Note: the PDK is modified. The flow below ran on ASAP7 with modified .lib files, in which the cells' delays, pin capacitances and power were randomly rescaled. The results are therefore not those of the original ASAP7. The other PDK files (.lef, .gds, wire RC) are unchanged.

### config.mk
export PLATFORM = asap7
export DESIGN_NAME = wb_master_arbiter
export DESIGN_NICKNAME = d
export VERILOG_FILES = /design/src/rtl/wb_arb_pkg.sv /design/src/rtl/wb_timeout_counter.sv /design/src/rtl/wb_master_arbiter.sv
export SDC_FILE = /design/constraint.sdc
export NUM_CORES = 1
export LEC_CHECK = 0
export ABC_AREA = 1
export BUFFER_PORTS_ARGS = -buffer_cell BUFx4_ASAP7_75t_R
export CAP_MARGIN = 5
export CELL_PAD_IN_SITES_DETAIL_PLACEMENT = 1
export CELL_PAD_IN_SITES_GLOBAL_PLACEMENT = 1
export CORE_MARGIN = 0.75
export CORE_UTILIZATION = 28
export CORNER = TC
export CTS_CLUSTER_SIZE = 24
export DETAILED_ROUTE_END_ITERATION = 12
export PLACE_DENSITY_LB_ADDON = 0.1
export SLEW_MARGIN = 20
export SYNTH_ARGS = -nofsm -noshare
export SYNTH_HDL_FRONTEND = slang
export SYNTH_SLANG_ARGS = --single-unit
export TC_NLDM_LIB_FILES = /design/modified/asap7sc7p5t_AO_RVT_TT_nldm_211120.lib /design/modified/asap7sc7p5t_INVBUF_RVT_TT_nldm_220122.lib /design/modified/asap7sc7p5t_OA_RVT_TT_nldm_211120.lib /design/modified/asap7sc7p5t_SIMPLE_RVT_TT_nldm_211120.lib /design/modified/asap7sc7p5t_SEQ_RVT_TT_nldm_220123.lib
### constraint.sdc
# times in ps, capacitances in fF
create_clock -name wb_clk -period 649 [get_ports wb_clk]
set_clock_uncertainty 20 [all_clocks]
set_input_delay 64.9 -clock wb_clk [delete_from_list [all_inputs] [get_ports wb_clk]]
set_output_delay 64.9 -clock wb_clk [all_outputs]
set_load 1 [all_outputs]
### src/rtl/wb_arb_pkg.sv
// Shared constants for the two-master Wishbone arbiter: FSM encodings and
// stall counter width.
package wb_arb_pkg;

  localparam int unsigned CntW = 16;
  localparam logic [CntW-1:0] CntOne = CntW'(1);

  localparam logic [1:0] StIdle  = 2'd0;
  localparam logic [1:0] StBusM0 = 2'd1;
  localparam logic [1:0] StBusM1 = 2'd2;
  localparam logic [1:0] StErr   = 2'd3;

endpackage

### src/rtl/wb_timeout_counter.sv
// Stall cycle counter. expired_o fires in the cycle whose stall would bring the
// count up to limit_i; a zero limit never expires.
module wb_timeout_counter
  import wb_arb_pkg::*;
(
  input  logic            clk_i,
  input  logic            rst_ni,
  input  logic            en_i,
  input  logic            clr_i,
  input  logic [CntW-1:0] limit_i,
  output logic            expired_o
);

  logic [CntW-1:0] cnt_q, cnt_d;

  // Clear has priority; saturate so a disabled timeout cannot wrap around.
  always_comb begin
    cnt_d = cnt_q;
    if (clr_i) begin
      cnt_d = '0;
    end else if (en_i && (cnt_q != '1)) begin
      cnt_d = cnt_q + CntOne;
    end
  end

  // Counter state register.
  always_ff @(posedge clk_i or negedge rst_ni) begin
    if (!rst_ni) begin
      cnt_q <= '0;
    end else begin
      cnt_q <= cnt_d;
    end
  end

  assign expired_o = en_i && (limit_i != '0) && (cnt_q == (limit_i - CntOne));

endmodule

### src/rtl/wb_master_arbiter.sv
// Two-master round-robin Wishbone arbiter with a per-transfer stall timeout.
module wb_master_arbiter
  import wb_arb_pkg::*;
#(
  parameter int unsigned TIMEOUT_CYCLES = 255
) (
  input  logic        wb_clk,
  input  logic        wb_rst_n,
  input  logic        m0_cyc,
  input  logic        m0_stb,
  input  logic        m0_we,
  input  logic [31:0] m0_adr,
  input  logic [31:0] m0_dat_i,
  output logic [31:0] m0_dat_o,
  output logic        m0_ack,
  output logic        m0_err,
  input  logic        m1_cyc,
  input  logic        m1_stb,
  input  logic        m1_we,
  input  logic [31:0] m1_adr,
  input  logic [31:0] m1_dat_i,
  output logic [31:0] m1_dat_o,
  output logic        m1_ack,
  output logic        m1_err,
  output logic        s_cyc,
  output logic        s_stb,
  output logic        s_we,
  output logic [31:0] s_adr,
  output logic [31:0] s_dat_o,
  input  logic [31:0] s_dat_i,
  input  logic        s_ack,
  output logic [1:0]  grant,
  output logic        timeout_irq,
  input  logic        irq_clr
);

  localparam logic [CntW-1:0] Limit = CntW'(TIMEOUT_CYCLES);

  logic [1:0] state_q, state_d;
  logic       last_q, last_d;   // index of the most recently granted master
  logic [1:0] err_q, err_d;
  logic       irq_q, irq_d;

  logic bus_m0, bus_m1, in_bus, own_cyc, own_stb;
  logic stall_en, leave, expired;

  assign bus_m0   = (state_q == StBusM0);
  assign bus_m1   = (state_q == StBusM1);
  assign in_bus   = bus_m0 | bus_m1;
  assign own_cyc  = bus_m0 ? m0_cyc : (bus_m1 ? m1_cyc : 1'b0);
  assign own_stb  = bus_m0 ? m0_stb : (bus_m1 ? m1_stb : 1'b0);
  assign stall_en = in_bus & own_stb & ~s_ack;
  assign leave    = in_bus & ~own_cyc;

  wb_timeout_counter u_timeout (
    .clk_i     (wb_clk),
    .rst_ni    (wb_rst_n),
    .en_i      (stall_en),
    .clr_i     (~stall_en | leave | expired),
    .limit_i   (Limit),
    .expired_o (expired)
  );

  // Arbitration and ownership FSM; err_d is a one-cycle pulse on entry to StErr.
  always_comb begin
    state_d = state_q;
    last_d  = last_q;
    err_d   = 2'b00;
    case (state_q)
      StIdle: begin
        if (m0_cyc && (!m1_cyc || last_q)) begin
          state_d = StBusM0;
          last_d  = 1'b0;
        end else if (m1_cyc) begin
          state_d = StBusM1;
          last_d  = 1'b1;
        end
      end
      StBusM0: begin
        if (expired) begin
          state_d = StErr;
          err_d   = 2'b01;
        end else if (!m0_cyc) begin
          state_d = StIdle;
        end
      end
      StBusM1: begin
        if (expired) begin
          state_d = StErr;
          err_d   = 2'b10;
        end else if (!m1_cyc) begin
          state_d = StIdle;
        end
      end
      StErr: begin
        // last_q still names the master that timed out.
        if (last_q ? !m1_cyc : !m0_cyc) begin
          state_d = StIdle;
        end
      end
      default: state_d = StIdle;
    endcase
  end

  // Sticky irq: a new timeout beats a simultaneous clear.
  always_comb begin
    irq_d = expired | (irq_q & ~irq_clr);
  end

  // State registers.
  always_ff @(posedge wb_clk or negedge wb_rst_n) begin
    if (!wb_rst_n) begin
      state_q <= StIdle;
      last_q  <= 1'b1;
      err_q   <= 2'b00;
      irq_q   <= 1'b0;
    end else begin
      state_q <= state_d;
      last_q  <= last_d;
      err_q   <= err_d;
      irq_q   <= irq_d;
    end
  end

  // Bus steering: the owner is wired straight through, everything else is zero.
  always_comb begin
    s_cyc    = 1'b0;
    s_stb    = 1'b0;
    s_we     = 1'b0;
    s_adr    = '0;
    s_dat_o  = '0;
    m0_ack   = 1'b0;
    m1_ack   = 1'b0;
    m0_dat_o = '0;
    m1_dat_o = '0;
    if (bus_m0) begin
      s_cyc    = m0_cyc;
      s_stb    = m0_stb;
      s_we     = m0_we;
      s_adr    = m0_adr;
      s_dat_o  = m0_dat_i;
      m0_ack   = s_ack;
      m0_dat_o = s_dat_i;
    end else if (bus_m1) begin
      s_cyc    = m1_cyc;
      s_stb    = m1_stb;
      s_we     = m1_we;
      s_adr    = m1_adr;
      s_dat_o  = m1_dat_i;
      m1_ack   = s_ack;
      m1_dat_o = s_dat_i;
    end
  end

  assign grant       = {bus_m1, bus_m0};
  assign m0_err      = err_q[0];
  assign m1_err      = err_q[1];
  assign timeout_irq = irq_q;

endmodule

### asap7_excerpts/config.mk
# Excerpt of asap7/config.mk
# The design's config.mk overrides what is set with ?=.
export DONT_USE_CELLS          = *x1p*_ASAP7* *xp*_ASAP7*
export DONT_USE_CELLS          += SDF* ICG*
export IO_PLACER_H             ?= M4
export IO_PLACER_V             ?= M5
export PLACE_DENSITY ?= 0.60
export MIN_ROUTING_LAYER       ?= M2
export MIN_CLK_ROUTING_LAYER   ?= M4
export MAX_ROUTING_LAYER       ?= M7
### asap7_excerpts/tech.lef
# Excerpt of asap7/lef/asap7_tech_1x_201209.lef
LAYER M2
  TYPE ROUTING ;
  DIRECTION HORIZONTAL ;
  WIDTH 0.018 ;
  PITCH 0.045 0.036 ;
END M2
LAYER M3
  TYPE ROUTING ;
  DIRECTION VERTICAL ;
  PITCH 0.036 ;
  WIDTH 0.018 ;
END M3
LAYER M4
  TYPE ROUTING ;
  DIRECTION HORIZONTAL ;
  PITCH 0.048 ;
  WIDTH 0.024 ;
END M4
LAYER M5
  TYPE ROUTING ;
  DIRECTION VERTICAL ;
  PITCH 0.048 ;
  WIDTH 0.024 ;
END M5
LAYER M6
  TYPE ROUTING ;
  DIRECTION HORIZONTAL ;
  PITCH 0.064 ;
  WIDTH 0.032 ;
END M6
LAYER M7
  TYPE ROUTING ;
  DIRECTION VERTICAL ;
  PITCH 0.064 ;
  WIDTH 0.032 ;
  TYPE ROUTING ;
  DIRECTION VERTICAL ;
END M7
# Excerpt of asap7/lef/asap7sc7p5t_28_R_1x_220121a.lef
SITE asap7sc7p5t
  CLASS CORE ;
  SIZE 0.054 BY 0.270 ;
END asap7sc7p5t
### asap7_excerpts/setRC.tcl
# Excerpt of asap7/setRC.tcl
# kohm/um and fF/um, for estimates until the routed wires are extracted.
set_layer_rc -layer M2 -resistance 4.62311E-02 -capacitance 1.84542E-01
set_layer_rc -layer M3 -resistance 3.63251E-02 -capacitance 1.53955E-01
set_layer_rc -layer M4 -resistance 2.03083E-02 -capacitance 1.89434E-01
set_layer_rc -layer M5 -resistance 1.93005E-02 -capacitance 1.71593E-01
set_layer_rc -layer M6 -resistance 1.18619E-02 -capacitance 1.76146E-01
set_layer_rc -layer M7 -resistance 1.25311E-02 -capacitance 1.47030E-01
set_wire_rc -signal -resistance 3.23151E-02 -capacitance 1.73323E-01
set_wire_rc -clock -resistance 5.13971E-02 -capacitance 1.44549E-01
### asap7_excerpts/modified/cells.lib
/* Modified .lib (not the original ASAP7 values) */
/* An excerpt, not the whole library; the values are the modified ones that the flow read. It holds,
   for a selection of cell families, the type with the most instances after synthesis (run 1). Some
   cells of the worst setup path after synthesis (run 1) are included. Delay tables are given for
   some arcs of that path, cut to the rows and columns near its slews and loads. Further tables are
   examples, with their first few index points only. All files have the units and conditions of the
   first. Other cells, attributes and tables are omitted. */
/* /design/modified/asap7sc7p5t_AO_RVT_TT_nldm_211120.lib (modified) */
library (asap7sc7p5t_AO_RVT_TT_nldm_211120) {
  delay_model : table_lookup;
  capacitive_load_unit (1,ff);
  leakage_power_unit : "1pW";
  time_unit : "1ps";
  voltage_unit : "1V";
  nom_voltage : 0.7;
  lu_table_template (delay_template_7x7_x1) {
    variable_1 : input_net_transition;
    variable_2 : total_output_net_capacitance;
  }
  power_lut_template (power_template_7x7_x1) {
    variable_1 : input_transition_time;
    variable_2 : total_output_net_capacitance;
  }
  cell (AO22x1_ASAP7_75t_R) {
    area : 0.13122;
    leakage_power () {
      value : 178.77;
    }
    pin (Y) {
      direction : output;
      function : "(A1 * A2) + (B1 * B2)";
      timing () {
        related_pin : "A1";
        timing_sense : positive_unate;
        timing_type : combinational;
        cell_rise (delay_template_7x7_x1) {
          index_1 ("5, 10, 20");
          index_2 ("0.72, 1.44");
          values ( \
            "16.1618, 18.9217", \
            "17.0723, 19.8301", \
            "18.8474, 21.599" \
          );
        }
      }
      internal_power () {
        related_pin : "B2";
        when : "(!A1 * !A2 * B1)";
        rise_power (power_template_7x7_x1) {
          index_1 ("5, 10, 20");
          index_2 ("0.72, 1.44");
          values ( \
            "0.116199, 0.120961", \
            "0.11303, 0.117307", \
            "0.107675, 0.11049" \
          );
        }
      }
    }
    pin (A1) {
      direction : input;
      capacitance : 0.347156;
    }
    pin (A2) {
      direction : input;
      capacitance : 0.379976;
    }
    pin (B1) {
      direction : input;
      capacitance : 0.369147;
    }
    pin (B2) {
      direction : input;
      capacitance : 0.393801;
    }
  }
}
/* /design/modified/asap7sc7p5t_INVBUF_RVT_TT_nldm_220122.lib (modified) */
library (asap7sc7p5t_INVBUF_RVT_TT_nldm_211120) {
  lu_table_template (delay_template_7x7_x1) {
    variable_1 : input_net_transition;
    variable_2 : total_output_net_capacitance;
  }
  cell (BUFx2_ASAP7_75t_R) {
    area : 0.0729;
    leakage_power () {
      value : 196.453;
    }
    pin (Y) {
      direction : output;
      function : "A";
      timing () {
        related_pin : "A";
        timing_sense : positive_unate;
        timing_type : combinational;
        cell_fall (delay_template_7x7_x1) {
          index_1 ("5, 10, 20, 40");
          index_2 ("2.88, 5.76, 11.52");
          values ( \
            "15.2776, 19.0142, 25.8857", \
            "16.4895, 20.2266, 27.0984", \
            "19.0416, 22.731, 29.6753", \
            "23.7293, 27.481, 34.3806" \
          );
        }
      }
    }
    pin (A) {
      direction : input;
      capacitance : 0.523593;
    }
  }
  cell (INVx1_ASAP7_75t_R) {
    area : 0.04374;
    leakage_power () {
      value : 80.3193;
    }
    pin (Y) {
      direction : output;
      function : "!A";
      timing () {
        related_pin : "A";
        timing_sense : negative_unate;
        timing_type : combinational;
        cell_fall (delay_template_7x7_x1) {
          index_1 ("5, 10, 20, 40");
          index_2 ("0.72, 1.44");
          values ( \
            "4.38378, 6.12924", \
            "5.6305, 7.41651", \
            "7.37745, 9.76324", \
            "9.68637, 13.0105" \
          );
        }
      }
    }
    pin (A) {
      direction : input;
      capacitance : 0.719116;
    }
  }
  cell (INVx2_ASAP7_75t_R) {
    area : 0.05832;
    pin (Y) {
      direction : output;
      function : "!A";
      timing () {
        related_pin : "A";
        timing_sense : negative_unate;
        timing_type : combinational;
        cell_fall (delay_template_7x7_x1) {
          index_1 ("20, 40");
          index_2 ("1.44, 2.88, 5.76");
          values ( \
            "7.00442, 9.4735, 13.2179", \
            "9.19785, 12.6105, 17.689" \
          );
        }
      }
    }
    pin (A) {
      direction : input;
      capacitance : 1.38366;
    }
  }
}
/* /design/modified/asap7sc7p5t_OA_RVT_TT_nldm_211120.lib (modified) */
library (asap7sc7p5t_OA_RVT_TT_nldm_211120) {
  lu_table_template (delay_template_7x7_x1) {
    variable_1 : input_net_transition;
    variable_2 : total_output_net_capacitance;
  }
  cell (OAI21x1_ASAP7_75t_R) {
    area : 0.11664;
    leakage_power () {
      value : 142.887;
    }
    pin (Y) {
      direction : output;
      function : "(!A1 * !A2) + (!B)";
      timing () {
        related_pin : "A1";
        timing_sense : negative_unate;
        timing_type : combinational;
        cell_rise (delay_template_7x7_x1) {
          index_1 ("5, 10, 20");
          index_2 ("0.72, 1.44");
          values ( \
            "8.88518, 11.336", \
            "10.1898, 12.6652", \
            "12.8959, 15.4998" \
          );
        }
      }
    }
    pin (A1) {
      direction : input;
      capacitance : 1.23476;
    }
    pin (A2) {
      direction : input;
      capacitance : 1.05727;
    }
    pin (B) {
      direction : input;
      capacitance : 1.38827;
    }
  }
}
/* /design/modified/asap7sc7p5t_SIMPLE_RVT_TT_nldm_211120.lib (modified) */
library (asap7sc7p5t_SIMPLE_RVT_TT_nldm_211120) {
  lu_table_template (delay_template_7x7_x1) {
    variable_1 : input_net_transition;
    variable_2 : total_output_net_capacitance;
  }
  power_lut_template (power_template_7x7_x1) {
    variable_1 : input_transition_time;
    variable_2 : total_output_net_capacitance;
  }
  cell (AND3x1_ASAP7_75t_R) {
    area : 0.08748;
    leakage_power () {
      value : 91.6916;
    }
    pin (Y) {
      direction : output;
      function : "(A * B * C)";
      timing () {
        related_pin : "A";
        timing_sense : positive_unate;
        timing_type : combinational;
        cell_rise (delay_template_7x7_x1) {
          index_1 ("5, 10, 20");
          index_2 ("0.72, 1.44");
          values ( \
            "18.6177, 21.8328", \
            "19.7192, 22.9744", \
            "22.1553, 25.317" \
          );
        }
      }
    }
    pin (A) {
      direction : input;
      capacitance : 0.60155;
    }
    pin (B) {
      direction : input;
      capacitance : 0.564075;
    }
    pin (C) {
      direction : input;
      capacitance : 0.563336;
    }
  }
  cell (NAND2x1_ASAP7_75t_R) {
    area : 0.08748;
    leakage_power () {
      value : 94.8849;
    }
    pin (Y) {
      direction : output;
      function : "(!A) + (!B)";
      timing () {
        related_pin : "B";
        timing_sense : negative_unate;
        timing_type : combinational;
        cell_rise (delay_template_7x7_x1) {
          index_1 ("20, 40, 80");
          index_2 ("0.72, 1.44, 2.88");
          values ( \
            "11.4452, 14.4307, 19.4803", \
            "15.2873, 19.3606, 25.7021", \
            "20.7713, 26.399, 34.99" \
          );
        }
      }
      internal_power () {
        related_pin : "B";
        rise_power (power_template_7x7_x1) {
          index_1 ("5, 10");
          index_2 ("0.72, 1.44");
          values ( \
            "0.145421, 0.151206", \
            "0.1397, 0.144233" \
          );
        }
      }
    }
    pin (A) {
      direction : input;
      capacitance : 0.92087;
    }
    pin (B) {
      direction : input;
      capacitance : 0.921008;
    }
  }
  cell (NAND2x2_ASAP7_75t_R) {
    area : 0.1458;
    pin (Y) {
      direction : output;
      function : "(!A) + (!B)";
      timing () {
        related_pin : "B";
        timing_sense : negative_unate;
        timing_type : combinational;
        cell_rise (delay_template_7x7_x1) {
          index_1 ("10, 20");
          index_2 ("2.88, 5.76, 11.52");
          values ( \
            "11.4773, 16.5313, 26.5049", \
            "14.5506, 19.6092, 29.5394" \
          );
        }
      }
    }
    pin (A) {
      direction : input;
      capacitance : 1.78751;
    }
    pin (B) {
      direction : input;
      capacitance : 1.89675;
    }
  }
  cell (NOR2x1_ASAP7_75t_R) {
    area : 0.08748;
    leakage_power () {
      value : 92.731;
    }
    pin (Y) {
      direction : output;
      function : "(!A * !B)";
      timing () {
        related_pin : "A";
        timing_sense : negative_unate;
        timing_type : combinational;
        cell_rise (delay_template_7x7_x1) {
          index_1 ("5, 10, 20");
          index_2 ("0.72, 1.44");
          values ( \
            "11.0154, 14.3454", \
            "12.8, 16.1562", \
            "15.6334, 19.3681" \
          );
        }
      }
    }
    pin (A) {
      direction : input;
      capacitance : 1.01137;
    }
    pin (B) {
      direction : input;
      capacitance : 1.02735;
    }
  }
  cell (OR4x1_ASAP7_75t_R) {
    area : 0.10206;
    leakage_power () {
      value : 71.9498;
    }
    pin (Y) {
      direction : output;
      function : "(A) + (B) + (C) + (D)";
      timing () {
        related_pin : "A";
        timing_sense : positive_unate;
        timing_type : combinational;
        cell_rise (delay_template_7x7_x1) {
          index_1 ("5, 10");
          index_2 ("0.72, 1.44");
          values ( \
            "14.4413, 17.7216", \
            "16.2548, 19.5196" \
          );
        }
      }
    }
    pin (A) {
      direction : input;
      capacitance : 0.637907;
    }
    pin (B) {
      direction : input;
      capacitance : 0.590485;
    }
    pin (C) {
      direction : input;
      capacitance : 0.586121;
    }
    pin (D) {
      direction : input;
      capacitance : 0.606938;
    }
  }
  cell (TIEHIx1_ASAP7_75t_R) {
    area : 0.04374;
    leakage_power () {
      value : 1.06097;
    }
    pin (H) {
      direction : output;
      function : "1";
    }
  }
  cell (XOR2x2_ASAP7_75t_R) {
    area : 0.16038;
    leakage_power () {
      value : 265.617;
    }
    pin (Y) {
      direction : output;
      function : "(A * !B) + (!A * B)";
      timing () {
        related_pin : "A";
        timing_sense : positive_unate;
        timing_type : combinational;
        when : "!B";
        cell_rise (delay_template_7x7_x1) {
          index_1 ("5, 10");
          index_2 ("1.44, 2.88");
          values ( \
            "22.1734, 25.9339", \
            "23.3346, 27.0925" \
          );
        }
      }
    }
    pin (A) {
      direction : input;
      capacitance : 0.856378;
    }
    pin (B) {
      direction : input;
      capacitance : 0.903989;
    }
  }
}
/* /design/modified/asap7sc7p5t_SEQ_RVT_TT_nldm_220123.lib (modified) */
library (asap7sc7p5t_SEQ_RVT_TT_nldm_220123) {
  lu_table_template (delay_template_7x7) {
    variable_1 : input_net_transition;
    variable_2 : total_output_net_capacitance;
  }
  power_lut_template (passive_power_template_7x1) {
    variable_1 : input_transition_time;
  }
  cell (DFFASRHQNx1_ASAP7_75t_R) {
    area : 0.37908;
    leakage_power () {
      value : 453.031;
    }
    pin (QN) {
      direction : output;
      function : "IQN";
      timing () {
        related_pin : "CLK";
        timing_sense : non_unate;
        timing_type : rising_edge;
        cell_rise (delay_template_7x7) {
          index_1 ("5, 10");
          index_2 ("1.44, 2.88, 5.76, 11.52");
          values ( \
            "38.9661, 44.8511, 54.585, 71.337", \
            "40.155, 46.044, 55.7785, 72.5307" \
          );
        }
      }
    }
    pin (CLK) {
      direction : input;
      capacitance : 0.439754;
      internal_power () {
        when : "(!D * !RESETN * !SETN * !QN)";
        rise_power (passive_power_template_7x1) {
          index_1 ("5, 10");
          values ( \
            "0.261674, 0.258826" \
          );
        }
      }
    }
    pin (D) {
      direction : input;
      capacitance : 0.533595;
    }
    pin (RESETN) {
      direction : input;
      capacitance : 0.7028;
    }
    pin (SETN) {
      direction : input;
      capacitance : 1.02548;
    }
    ff (IQN,IQNN) {
      clear : "!SETN";
      clocked_on : "CLK";
      next_state : "!D";
      preset : "!RESETN";
    }
  }
}
(results with the modified .lib)
# Yosys cells after proc, flatten, opt, wreduce, memory -nomap -nowiden
# Cells that the tools add are included.
# word_totals
reg_bits	22
latch_bits	0
mem_bits_rw	0
romBits	0
inputBits	170
output_inout_bits	138
wordCells	70
mem_count	0
# op_classes
n_addsub	1
n_mul	0
n_div	0
order_cmp	0
eq_ne	9
shifts	0
n_mux	32
n_bitwise	12
reduce_logical	11
# ops
operator	n
$mux 32	7
$mux 16	2
$add 16x1->16 const B	1
$eq 16x8->1 const B	1
$mux 2	8
$ne 16x16->1 const B	1
$mux 1	13
$pmux 2 s4	1
$ne 3x2->1 const B	2
$and 1x1->1	4
$eq 2x2->1 const B	2
$not 1->1	4
$or 1x1->1	4
$pmux 2 s2	1
$reduce_and 4->1	1
$reduce_bool 2->1	2
$logic_and 1x1->1	3
$ne 3x3->1 const B	1
$eq 2x1->1 const B	1
$logic_not 1->1	2
$logic_not 2->1	1
$ne 2x2->1 const B	1
$reduce_and 2->1	1
$logic_or 1x1->1	1

# Depth between registers and ports, before layout
# Gate-level depths: netlist (run 1).
# logic_depth
depth_word	9
depth_mapped	10

# Cells and area by module
# From an unflattened synthesis (run 1), not the netlist that was laid out.
# unflattened
cells_unflattened	535
hier_area_um2	58.335
# modules_own_cells
module	n_inst	cells_per_inst	area_each_um2	seq_area_each_um2
wb_timeout_counter	1	253	30.006	6.065
wb_master_arbiter	1	282	28.329	2.274

# Least setup slack after synthesis (run 1)
# Ideal clock, no wire load.
# synth_path
path_type	register to output
start	register state_q[0]
end	output m0_dat_o[10]
arrival_ps	149.3
required_time_ps	564.1
setup_slack_ps	414.8
path_stages_with_launch	8
n_path_buf	2
cell_sequence	DFFASRHQNx1 INVx2 NAND2x2 INVx2 BUFx2 BUFx2 NAND2x1 INVx1
# synth_via
elab_chain_cells	2
# synth_rtl
element	line	text
start: declaration	wb_master_arbiter.sv:39	logic [1:0] state_q, state_d;
start signal: assignment	wb_master_arbiter.sv:113	state_q <= StIdle;
start signal: assignment	wb_master_arbiter.sv:118	state_q <= state_d;
$eq 2x1->1	wb_master_arbiter.sv:47	assign bus_m0 = (state_q == StBusM0);
$mux 32	wb_master_arbiter.sv:136	if (bus_m0) begin
end: declaration	wb_master_arbiter.sv:14	output logic [31:0] m0_dat_o,
# Every way passes these cells.

# Worst setup path in the final report (run 1)
# layout_path
start	register state_q[1]
end	output s_adr[31]
# layout_via
elab_chain_cells	3
word_cells_on_any_way	4
classes_between	eq/ne: 2; mux: 2
# layout_rtl
element	line	text
$eq 2x2->1	wb_master_arbiter.sv:48	assign bus_m1 = (state_q == StBusM1);
$mux 32	wb_master_arbiter.sv:144	end else if (bus_m1) begin
$mux 32 *	wb_master_arbiter.sv:136	
end: declaration	wb_master_arbiter.sv:28	output logic [31:0] s_adr,
# Mark *: on every way between the ends. The rest lies on a longest branch, timed or not.

# The excerpt's cells in the synthesized netlist (run 1)
# synth_cell_usage
cell	n	area_um2
INVx1	89	3.893
NAND2x1	80	6.998
AO22x1	69	9.054
BUFx2	24	1.750
DFFASRHQNx1	22	8.340
OAI21x1	13	1.516
AND3x1	10	0.875
XOR2x2	7	1.123
NOR2x1	7	0.612
NAND2x2	4	0.583
INVx2	4	0.233
OR4x1	1	0.102
TIEHIx1	1	0.044
types not in the excerpt (17)	44	5.745
total	375	40.868

# Cell delays on the worst setup path before layout (run 1)
# Ideal clock, no wire load.
# synth_path_start
path_type	register to output
launch_clock_arrival_ps	0.0
# synth_path_arcs
cell	pins	edges	input_slew_ps	load_fF	cell_delay_ps	t_out_ps
DFFASRHQNx1	CLK->QN	rise->rise	0.0	4.66	49.7	49.7
INVx2	A->Y	rise->fall	37.3	3.38	13.0	62.7
NAND2x2	B->Y	fall->rise	14.4	3.05	13.1	75.8
INVx2	A->Y	rise->fall	22.6	2.42	9.0	84.9
BUFx2	A->Y	fall->fall	9.7	5.24	19.5	104.4
BUFx2	A->Y	fall->fall	15.6	9.21	25.8	130.1
NAND2x1	B->Y	fall->rise	24.8	0.72	12.4	142.5
INVx1	A->Y	rise->fall	12.7	1.00	6.9	149.3
# synth_path_end
arrival_ps	149.3
required_time_ps	564.1
setup_slack_ps	414.8

(results with the modified .lib)
==> flow_metrics.py, run 1 <==
metrics = {
    "clock_network": {
        "postCtsSetupBuffers": 0,
        "cts.htree.levels": 1,
        "clk_path_buf_depth": 2,
        "cts_root_buf": "BUFx4",
        "numCtsBuffers": 3,
        "ctsHoldBuffers": 0,
        "ctsResizeCount": 0,
        "clkTransAtPathRegs_ps": 16,
        "cts_tree": "built",
        "cts.sinks": 22,
        "clk_latency_ps": 37,
    },
    "layout": {
        "final_util": 0.523,
        "final_common_cell": "BUFx4",
        "drive_gt1_frac": 0.506,
        "multi_input_area_sq_um": 26.2,
        "fin_area_sq_um": 74.8,
        "final_nets": 855,
        "final_cell_mix": "310 x BUFx4, 89 x INVx1, 80 x NAND2x1, 69 x AO22x1",
        "n_antenna_cell": 0,
        "regArea_sq_um": 8.34,
        "area_delta_synth_final_pct": 83.0,
        "n_fill_cell": 1125,
        "layout.cells.non_filler": 772,
    },
    "pwr": {
        "power.density_nw_per_um2": 5740,
        "p_leak_nw": 101,
        "p_total_mw": 0.429,
        "ir_drop_uv": 1570,
    },
    "setup_path": {
        "worst-path-max-fanout": 100,
        "crit_family": "buffers and inverters",
        "max_stage_delay_ps": 57,
        "required_ps": 564,
        "critPathSlowestCell": "DFFASRHQNx1",
        "arrival_ps": 287,
        "critical_path_buf_inv_count": 4,
        "cp-start-kind": "flop",
        "crit_chain": "INVx3 > NAND2x2 > INVx2 > BUFx3 > AO22x1 > BUFx4",
        "path_class": "reg2out",
        "cp-end-kind": "output port",
    },
    "outcome": {
        "status": "complete, no violations",
    },
    "global_route": {
        "grt_use_total": 0.114,
        "grt_max_degree": 102,
        "grt_pass1_vias": 4509,
        "grt_overflow_total": 0,
        "grt_pass1_wl_mm": 2.59,
    },
    "drt": {
        "m4_length_um": 267,
        "drt_iter0_drc": 73,
        "routed_via_density": 6.20,
        "wl_m3_um": 825,
        "drtPass1Iterations": 4,
        "drc_errors": 0,
        "vias": 4784,
        "wl_m2_um": 571,
        "postRouteAntennaNets": 0,
        "wl_per_cell_um": 2.36,
        "drt_wl_total_mm": 1.82,
    },
    "synth": {
        "yosys_register_bits": 22,
        "netlist_instances": 375,
        "ys_seq_area_frac": 0.204,
        "yosysTopAreaCellShare": 0.222,
        "netlist_area_sq_um": 40.9,
        "synth_area_leader_cell": "AO22x1",
        "ys.flop_type": "DFFASRHQNx1",
        "synthArstFlopShare": 1.00,
        "syn_area_per_cell_sq_um": 0.109,
        "synth.distinct_cells": 30,
        "synth_warnings": 1,
        "synth_area_leaders": "AO22x1 22%, DFFASRHQNx1 20%, NAND2x1 17%, INVx1 9.5%, BUFx2 4.3%",
    },
    "place": {
        "place_ws_ps": 257,
        "placed_area_sq_um": 73.7,
        "dp_cells": 766,
        "portBuffers": 307,
        "hpwl_mm": 1.55,
        "gp_congestion": 0.659,
    },
    "timing": {
        "report.final.hold_viol_count": 0,
        "hold_ws_ps": 14.1,
        "fin_crit_ps": 372,
        "slew_headroom": 0.266,
        "rsz0062_at_grt": "false",
        "max_clock_freq_mhz": 2690,
        "tns_ps": 0,
        "worstMarginPinSlew_ps": 235,
        "fin_crit_sh": 0.573,
        "slew_violations": 0,
        "finalWorstSetupSlack_ps": 277,
        "setup_violations": 0,
    },
    "floorplanning": {
        "ios": 308,
        "start_util": 0.286,
        "fp.dieH_um": 13.6,
        "fp.dieArea_sq_um": 184,
        "fp.dieW_um": 13.6,
        "coreArea_sq_um": 143,
        "core.rowCount": 44,
    },
    "flow_run": {
        "maxCapViolCount": 0,
    },
    "hold_path": {
        "hold_path_class": "in2async",
    },
}
cell type report:
| type | instances | area share |
|---|---|---|
| Tie cell | 22 | 0.0129 |
| Clock buffer | 4 | 0.00643 |
| Timing Repair Buffer | 310 | 0.429 |
| Inverter | 94 | 0.0561 |
| Sequential cell | 22 | 0.112 |
| Multi-Input combinational cell | 232 | 0.350 |
| Tap cell | 88 | 0.0343 |
worst paths after layout:
kind / endpoint / cells after the start / slack, ps / startpoint
min in group wb_clk: timeout_irq / 2 / 20 / irq_clr
max: s_adr[31] / 6 / 277 / state_q[1]
max in group asynchronous: last_q / 1 / 572 / wb_rst_n
min: u_timeout.cnt_q[14] / 1 / 14 / wb_rst_n
max reg2reg: u_timeout.cnt_q[4] / 10 / 333 / state_q[0]
min reg2reg: timeout_irq / 1 / 21 / timeout_irq
sequential cells by signal, indices dropped and copies added, names as in the netlist:
signal,count
u_timeout.cnt_q,16
last_q,1
err_q,2
state_q,2
timeout_irq,1
routing by layer:
layer,vias up,GRT usage
M7,-,0
M6,0,0
M5,4,0.0398
M4,206,0.0618
M3,426,0.239
M2,2348,0.214
M1,1800,-
report_power, final:
part,switching (mW),internal [mW],total (mW),leakage [nW]
logic,0.167,0.204,0.371,95.2
clock network,0.0115,0.0119,0.0234,0.859
registers,0.00587,0.0289,0.0348,5.01
total,0.184,0.245,0.429,101
Yosys cell counts, types with 2 or more instances:
cell type,count
INVx1,89
NAND2x1,80
AO22x1,69
BUFx2,24
DFFASRHQNx1,22
OAI21x1,13
AND3x1,10
AOI21x1,7
NOR2x1,7
XOR2x2,7
AND2x2,5
AO21x1,5
NAND3x1,5
AND4x1,4
INVx2,4
NAND2x2,4
XNOR2x2,4
NOR2x2,3
AOI211x1,2
kinds of logic after synthesis:
family | share of synthesized area
DFF | 0.204
buffers and inverters | 0.154
xor gates and xnor gates | 0.0432
AOI/OAI and AO/OA | 0.314
other | 0.00107
and+or+nand+nor | 0.284
No activity file was read; power rests on OpenSTA's default activity.
==> inputs of run 2 (changes only) <==
--- a/config.mk
+++ b/config.mk
@@ -11,7 +11,7 @@
 export CELL_PAD_IN_SITES_DETAIL_PLACEMENT = 1
 export CELL_PAD_IN_SITES_GLOBAL_PLACEMENT = 1
 export CORE_MARGIN = 0.75
-export CORE_UTILIZATION = 28
+export CORE_UTILIZATION = 24
 export CORNER = TC
 export CTS_CLUSTER_SIZE = 24
 export DETAILED_ROUTE_END_ITERATION = 12
==> constraint.sdc (replaced) <==
# times in ps, capacitances in fF
create_clock -name wb_clk -period 310 [get_ports wb_clk]
set_clock_uncertainty 20 [all_clocks]
set_input_delay 31 -clock wb_clk [delete_from_list [all_inputs] [get_ports wb_clk]]
set_output_delay 31 -clock wb_clk [all_outputs]
set_load 1 [all_outputs]
(results with the modified .lib)
==> flow_metrics.py, run 2 (synthesis results as in run 1) <==
metrics = {
    "setup_path": {
        "rr_worst_depth": 9,
        "worst-path-max-fanout": 100,
        "required_ps": 259,
        "r2r_slack_ps": 48,
        "cp-end-kind": "output port",
        "max_stage_delay_ps": 58,
        "critical_path_buf_inv_count": 5,
        "cp-start-kind": "flop",
        "path_class": "reg2out",
        "crit_chain": "INVx3 > NAND2x2 > INVx2 > BUFx6f > NAND2x1 > INVx1 > BUFx4",
        "critPathSlowestCell": "DFFASRHQNx1",
        "arrival_ps": 289,
        "rr_endpoint": "u_timeout.cnt_q[10]",
        "reg2reg_from": "state_q[1]",
        "crit_family": "buffers and inverters",
    },
    "clock_network": {
        "cts.htree.levels": 1,
        "numCtsBuffers": 3,
        "clk_latency_ps": 37,
        "clkTransAtPathRegs_ps": 18,
        "cts.sinks": 22,
        "cts_root_buf": "BUFx4",
        "clk_path_buf_depth": 2,
        "cts_tree": "built",
    },
    "layout": {
        "area_delta_synth_final_pct": 83.2,
        "largest_register_ffs": 16,
        "n_antenna_cell": 0,
        "fin_area_sq_um": 74.9,
        "layout.cells.non_filler": 783,
        "top_regs": "u_timeout.cnt_q x16, err_q x2, state_q x2",
        "final_nets": 859,
        "largest_register": "u_timeout.cnt_q",
        "final_cell_mix": "310 x BUFx4, 89 x INVx1, 79 x NAND2x1, 69 x AO22x1",
        "final_common_cell": "BUFx4",
        "drive_gt1_frac": 0.509,
    },
    "drt": {
        "routed_via_density": 6.03,
        "drt_iter0_drc": 135,
        "drtPass1Iterations": 2,
        "vias": 4719,
        "wl_per_cell_um": 2.25,
        "drt_wl_total_mm": 1.76,
        "drc_errors": 0,
        "postRouteAntennaNets": 0,
    },
    "floorplanning": {
        "fp.dieH_um": 14.5,
        "core.rowCount": 48,
        "coreArea_sq_um": 169,
        "start_util": 0.242,
        "fp.dieW_um": 14.5,
        "ios": 308,
        "fp.dieArea_sq_um": 212,
    },
    "timing": {
        "rsz0062_at_grt": "false",
        "worstMarginPinSlew_ps": 245,
        "max_clock_freq_mhz": 2940,
        "fin_crit_ps": 340,
        "fin_crit_sh": 1.10,
        "slew_violations": 0,
        "report.final.hold_viol_count": 0,
        "finalWorstSetupSlack_ps": -30.1,
        "slew_headroom": 0.236,
        "setup_violations": 52,
    },
    "hold_path": {
        "hold_depth": 4,
        "hold_path_class": "in2reg",
        "holdPathEnd": "timeout_irq",
        "min_from": "irq_clr",
    },
    "pwr": {
        "p_total_mw": 0.868,
        "clkPwrFrac": 0.045,
        "power.density_nw_per_um2": 11600,
        "p_int_mw": 0.493,
        "power_frac_comb": 0.871,
        "p_leak_nw": 100,
        "seqPwrFrac": 0.084,
        "p_switching_mw": 0.374,
        "ir_drop_uv": 3720,
        "switching_share": 0.431,
    },
    "place": {
        "placed_area_sq_um": 74.2,
        "portBuffers": 307,
        "dp_cells": 776,
        "gp_congestion": 0.574,
        "hpwl_mm": 1.51,
    },
    "global_route": {
        "grt_pass1_wl_mm": 2.58,
        "grt_pass1_vias": 4366,
        "grt_max_degree": 101,
        "grt_overflow_total": 0,
        "grt_use_total": 0.0966,
    },
    "outcome": {
        "status": "finished with violations",
        "violations": "negative setup slack",
    },
    "flow_run": {
        "maxCapViolCount": 0,
    },
}
run 2: changes by cell type in the layout (fill, tap and decap cells not counted), sizes merged:
cell / before / now
BUF: 314 / 317
run 2: worst max-delay path by stage:
stage / from / end / slack [ps] / cells past startpoint
after global placement: state_q[1] / u_timeout.cnt_q[10] / 50 / 9
after CTS: state_q[1] / s_dat_o[2] / 33 / 6
after global routing: state_q[0] / m0_dat_o[16] / 9 / 7
after detailed placement: state_q[1] / u_timeout.cnt_q[10] / 46 / 9
final: state_q[1] / m1_dat_o[14] / -30 / 7
after floorplan: state_q[1] / u_timeout.cnt_q[12] / 83 / 10
run 2: routing by layer:
layer | track usage | share of wire | vias to the layer above | routed length, um
M1 | - | - | 1807 | -
M2 | 0.199 | 0.35 | 2326 | 609
M3 | 0.183 | 0.42 | 398 | 746
M4 | 0.0553 | 0.15 | 184 | 257
M5 | 0.0360 | 0.086 | 2 | 151
M6 | 0 | 0 | 2 | 0
M7 | 0 | 0 | - | 0
run 2: timing repair:
action                                  CTS  global route
gates resized for setup                   0             1
hold endpoints to repair                 23             0
setup buffers                             0             0
hold buffers                              4             0
endpoints found under the setup margin    0            35
run 2: through the flow:
step                TNS [ps]  setup slack, ps  hold WS (ps)   util
floorplan                  0             82.9         -7.40      -
global placement           0             50.1          19.9  0.440
detailed placement         0             46.3          20.7  0.440
CTS                        0             33.3          8.08  0.443
global route               0             8.61          6.69  0.444
finish                 -1134            -30.1          7.57  0.444
run 2: tightest hold or removal path: cells and delay by family:
kind,cells,cell delay (ps)
buf+inv,3,36
compound gates,1,7
run 2: area by class of cell:
cell class	count	area (sq um)
Fill cell	1188	93.8
Timing Repair Buffer	314	32.0
Multi-Input combinational cell	232	26.2
Sequential cell	22	8.34
Inverter	94	4.20
Tap cell	96	2.80
Tie cell	22	0.962
Clock buffer	3	0.306
run 2: power by group through the flow:
stage               registers, mW  logic (mW)  clock network (mW)
finish                     0.0727       0.756              0.0392
global route               0.0730       0.792              0.0428
CTS                        0.0727       0.759              0.0405
detailed placement         0.0741       0.757                   0
global placement           0.0736       0.755                   0
floorplan                  0.0730       0.386                   0
==> inputs of run 3 (changes only) <==
--- a/config.mk
+++ b/config.mk
@@ -5,13 +5,12 @@
 export SDC_FILE = /design/constraint.sdc
 export NUM_CORES = 1
 export LEC_CHECK = 0
-export ABC_AREA = 1
 export BUFFER_PORTS_ARGS = -buffer_cell BUFx4_ASAP7_75t_R
 export CAP_MARGIN = 5
 export CELL_PAD_IN_SITES_DETAIL_PLACEMENT = 1
 export CELL_PAD_IN_SITES_GLOBAL_PLACEMENT = 1
 export CORE_MARGIN = 0.75
-export CORE_UTILIZATION = 24
+export CORE_UTILIZATION = 22
 export CORNER = TC
 export CTS_CLUSTER_SIZE = 24
 export DETAILED_ROUTE_END_ITERATION = 12
(results with the modified .lib)
==> flow_metrics.py, run 3 <==
metrics = {
    "synth": {
        "synthArstFlopShare": 1.00,
        "yosysTopAreaCellShare": 0.251,
        "synth_warnings": 1,
        "synth_area_leaders": "AO22x1 25%, DFFASRHQNx1 24%, AND3x1 19%, BUFx2 7.3%, NAND2x1 2.7%",
        "syn_area_per_cell_sq_um": 0.119,
        "synth_area_leader_cell": "AO22x1",
        "ys.flop_type": "DFFASRHQNx1",
        "yosys_register_bits": 22,
        "synth.distinct_cells": 30,
        "ys_seq_area_frac": 0.238,
        "netlist_instances": 294,
        "netlist_area_sq_um": 35.0,
        "yosys-top-cells-count": "76 x AND3x1, 67 x AO22x1, 35 x BUFx2, 22 x DFFASRHQNx1, 12 x INVx1",
        "yosysMostFrequentCell": "AND3x1",
    },
    "clock_network": {
        "cts_root_buf": "BUFx4",
        "postCtsSetupBuffers": 0,
        "cts.sinks": 22,
        "clkTransAtPathRegs_ps": 18,
        "cts_tree": "built",
        "clk_latency_ps": 37,
        "cts.htree.levels": 1,
        "clk_path_buf_depth": 2,
        "numCtsBuffers": 3,
    },
    "global_route": {
        "grt_pass1_vias": 4490,
        "grt_max_degree": 68,
        "grt_overflow_total": 0,
        "grt_pass1_wl_mm": 2.48,
        "grt_use_total": 0.0991,
    },
    "setup_path": {
        "reg2reg_from": "u_timeout.cnt_q[2]",
        "r2r_slack_ps": 32,
        "cp-start-kind": "flop",
        "arrival_ps": 239,
        "rr_endpoint": "u_timeout.cnt_q[14]",
        "cp-end-kind": "output port",
        "rr_worst_depth": 5,
        "required_ps": 259,
        "path_class": "reg2out",
        "worst-path-max-fanout": 67,
    },
    "timing": {
        "slew_headroom": 0.675,
        "tns_ps": 0,
        "fin_crit_ps": 290,
        "worstMarginPinSlew_ps": 104,
        "report.final.hold_viol_count": 0,
        "hold_ws_ps": 1.01,
        "rsz0062_at_grt": "false",
        "fin_crit_sh": 0.935,
        "max_clock_freq_mhz": 3450,
        "finalWorstSetupSlack_ps": 20.0,
        "setup_violations": 0,
        "slew_violations": 0,
    },
    "hold_path": {
        "hold_path_class": "in2reg",
        "min_from": "m1_cyc",
        "hold_depth": 3,
        "holdPathEnd": "last_q",
    },
    "place": {
        "hpwl_mm": 1.46,
        "place_ws_ps": 35.2,
        "gp_congestion": 0.580,
        "dp_cells": 688,
        "placed_area_sq_um": 68.1,
        "portBuffers": 307,
    },
    "outcome": {
        "status": "complete, no violations",
    },
    "drt": {
        "vias": 4657,
        "wl_per_cell_um": 2.51,
        "postRouteAntennaNets": 0,
        "drc_errors": 0,
        "routed_via_density": 6.70,
        "drtPass1Iterations": 3,
        "drt_iter0_drc": 120,
        "drt_wl_total_mm": 1.75,
    },
    "layout": {
        "final_common_cell": "BUFx4",
        "final_nets": 774,
        "final_cell_mix": "310 x BUFx4, 76 x AND3x1, 67 x AO22x1, 22 x DFFASRHQNx1, 22 x TIEHIx1",
        "area_delta_synth_final_pct": 96.2,
        "drive_gt1_frac": 0.579,
        "n_fill_cell": 1109,
        "largest_register_ffs": 16,
        "layout.cells.non_filler": 695,
        "final_util": 0.440,
        "fin_area_sq_um": 68.7,
        "top_regs": "u_timeout.cnt_q x16, err_q x2, state_q x2",
        "largest_register": "u_timeout.cnt_q",
        "n_antenna_cell": 0,
    },
    "floorplanning": {
        "fp.dieW_um": 14.1,
        "core.rowCount": 46,
        "coreArea_sq_um": 156,
        "fp.dieArea_sq_um": 199,
        "fp.dieH_um": 14.1,
        "start_util": 0.224,
        "ios": 308,
    },
    "pwr": {
        "ir_drop_uv": 3130,
        "power.density_nw_per_um2": 12700,
        "p_total_mw": 0.870,
        "p_leak_nw": 93.3,
    },
    "flow_run": {
        "maxCapViolCount": 0,
    },
}
[run 3: cell count changes in the layout (fill, tap and decap cells not counted), sizes merged, moves of 6 or more]
cell	delta
AND3	+66
OR4	+6
INV	-81
AOI21	-6
OR3	+9
NAND2	-73
OAI21	-9
BUF	+6
[run 3: power breakdown]
group | internal, mW | switching [mW]
clock network | 0.0167 | 0.0273
registers | 0.0594 | 0.00798
logic | 0.439 | 0.320
[run 3: worst max path at each step]
| stage | slack, ps | start | to |
|---|---|---|---|
| floorplan | 43 | u_timeout.cnt_q[1] | u_timeout.cnt_q[14] |
| global placement | 37 | u_timeout.cnt_q[4] | u_timeout.cnt_q[14] |
| detailed placement | 35 | u_timeout.cnt_q[2] | u_timeout.cnt_q[14] |
| CTS | 24 | state_q[0] | s_dat_o[7] |
| global route | 11 | state_q[0] | s_adr[29] |
| finish | 20 | state_q[0] | s_adr[29] |
[run 3: critical path, stage by stage, from the launching register on]
cell	delay [ps]
DFFASRHQNx1	45
BUFx3	22
INVx1	11
AND2x2	22
BUFx3	40
AO22x1	31
BUFx4	17
[run 3: layer usage]
metal	wire length, um	GRT usage	part of all wire
M2	539	0.188	0.31
M3	698	0.179	0.40
M4	252	0.0553	0.14
M5	254	0.0697	0.15
M6	0	0	0
M7	0	0	0
[run 3: logic make-up (layout without fill, tap and decap cells)]
group                  count (synthesis)  in the layout  share of synthesized area
flip-flops                            22             22                      0.238
AO/OA/AOI/OAI                         90             90                      0.323
XOR/XNOR                               2              2                    0.00916
other                                  1             22                    0.00125
buffers and inverters                 48            336                     0.0920
AND/OR/NAND/NOR                      131            131                      0.337
[run 3: timing repair]
action,in CTS,in global routing
hold buffers,3,0
endpoints found under the setup margin,0,0
endpoints found under the hold margin,23,0
gates resized for setup,0,0
[run 3: layout make-up]
cell class                 instances  area, sq um  share of cell area
timing repair buffer             320         32.4               0.472
multi-input combinational        223         23.4               0.341
sequential                        22         8.34               0.121
tap                               92         2.68              0.0390
tie                               22        0.962              0.0140
inverter                          12        0.525             0.00764
clock buffer                       3        0.306             0.00445
clock inverter                     1       0.0729             0.00106
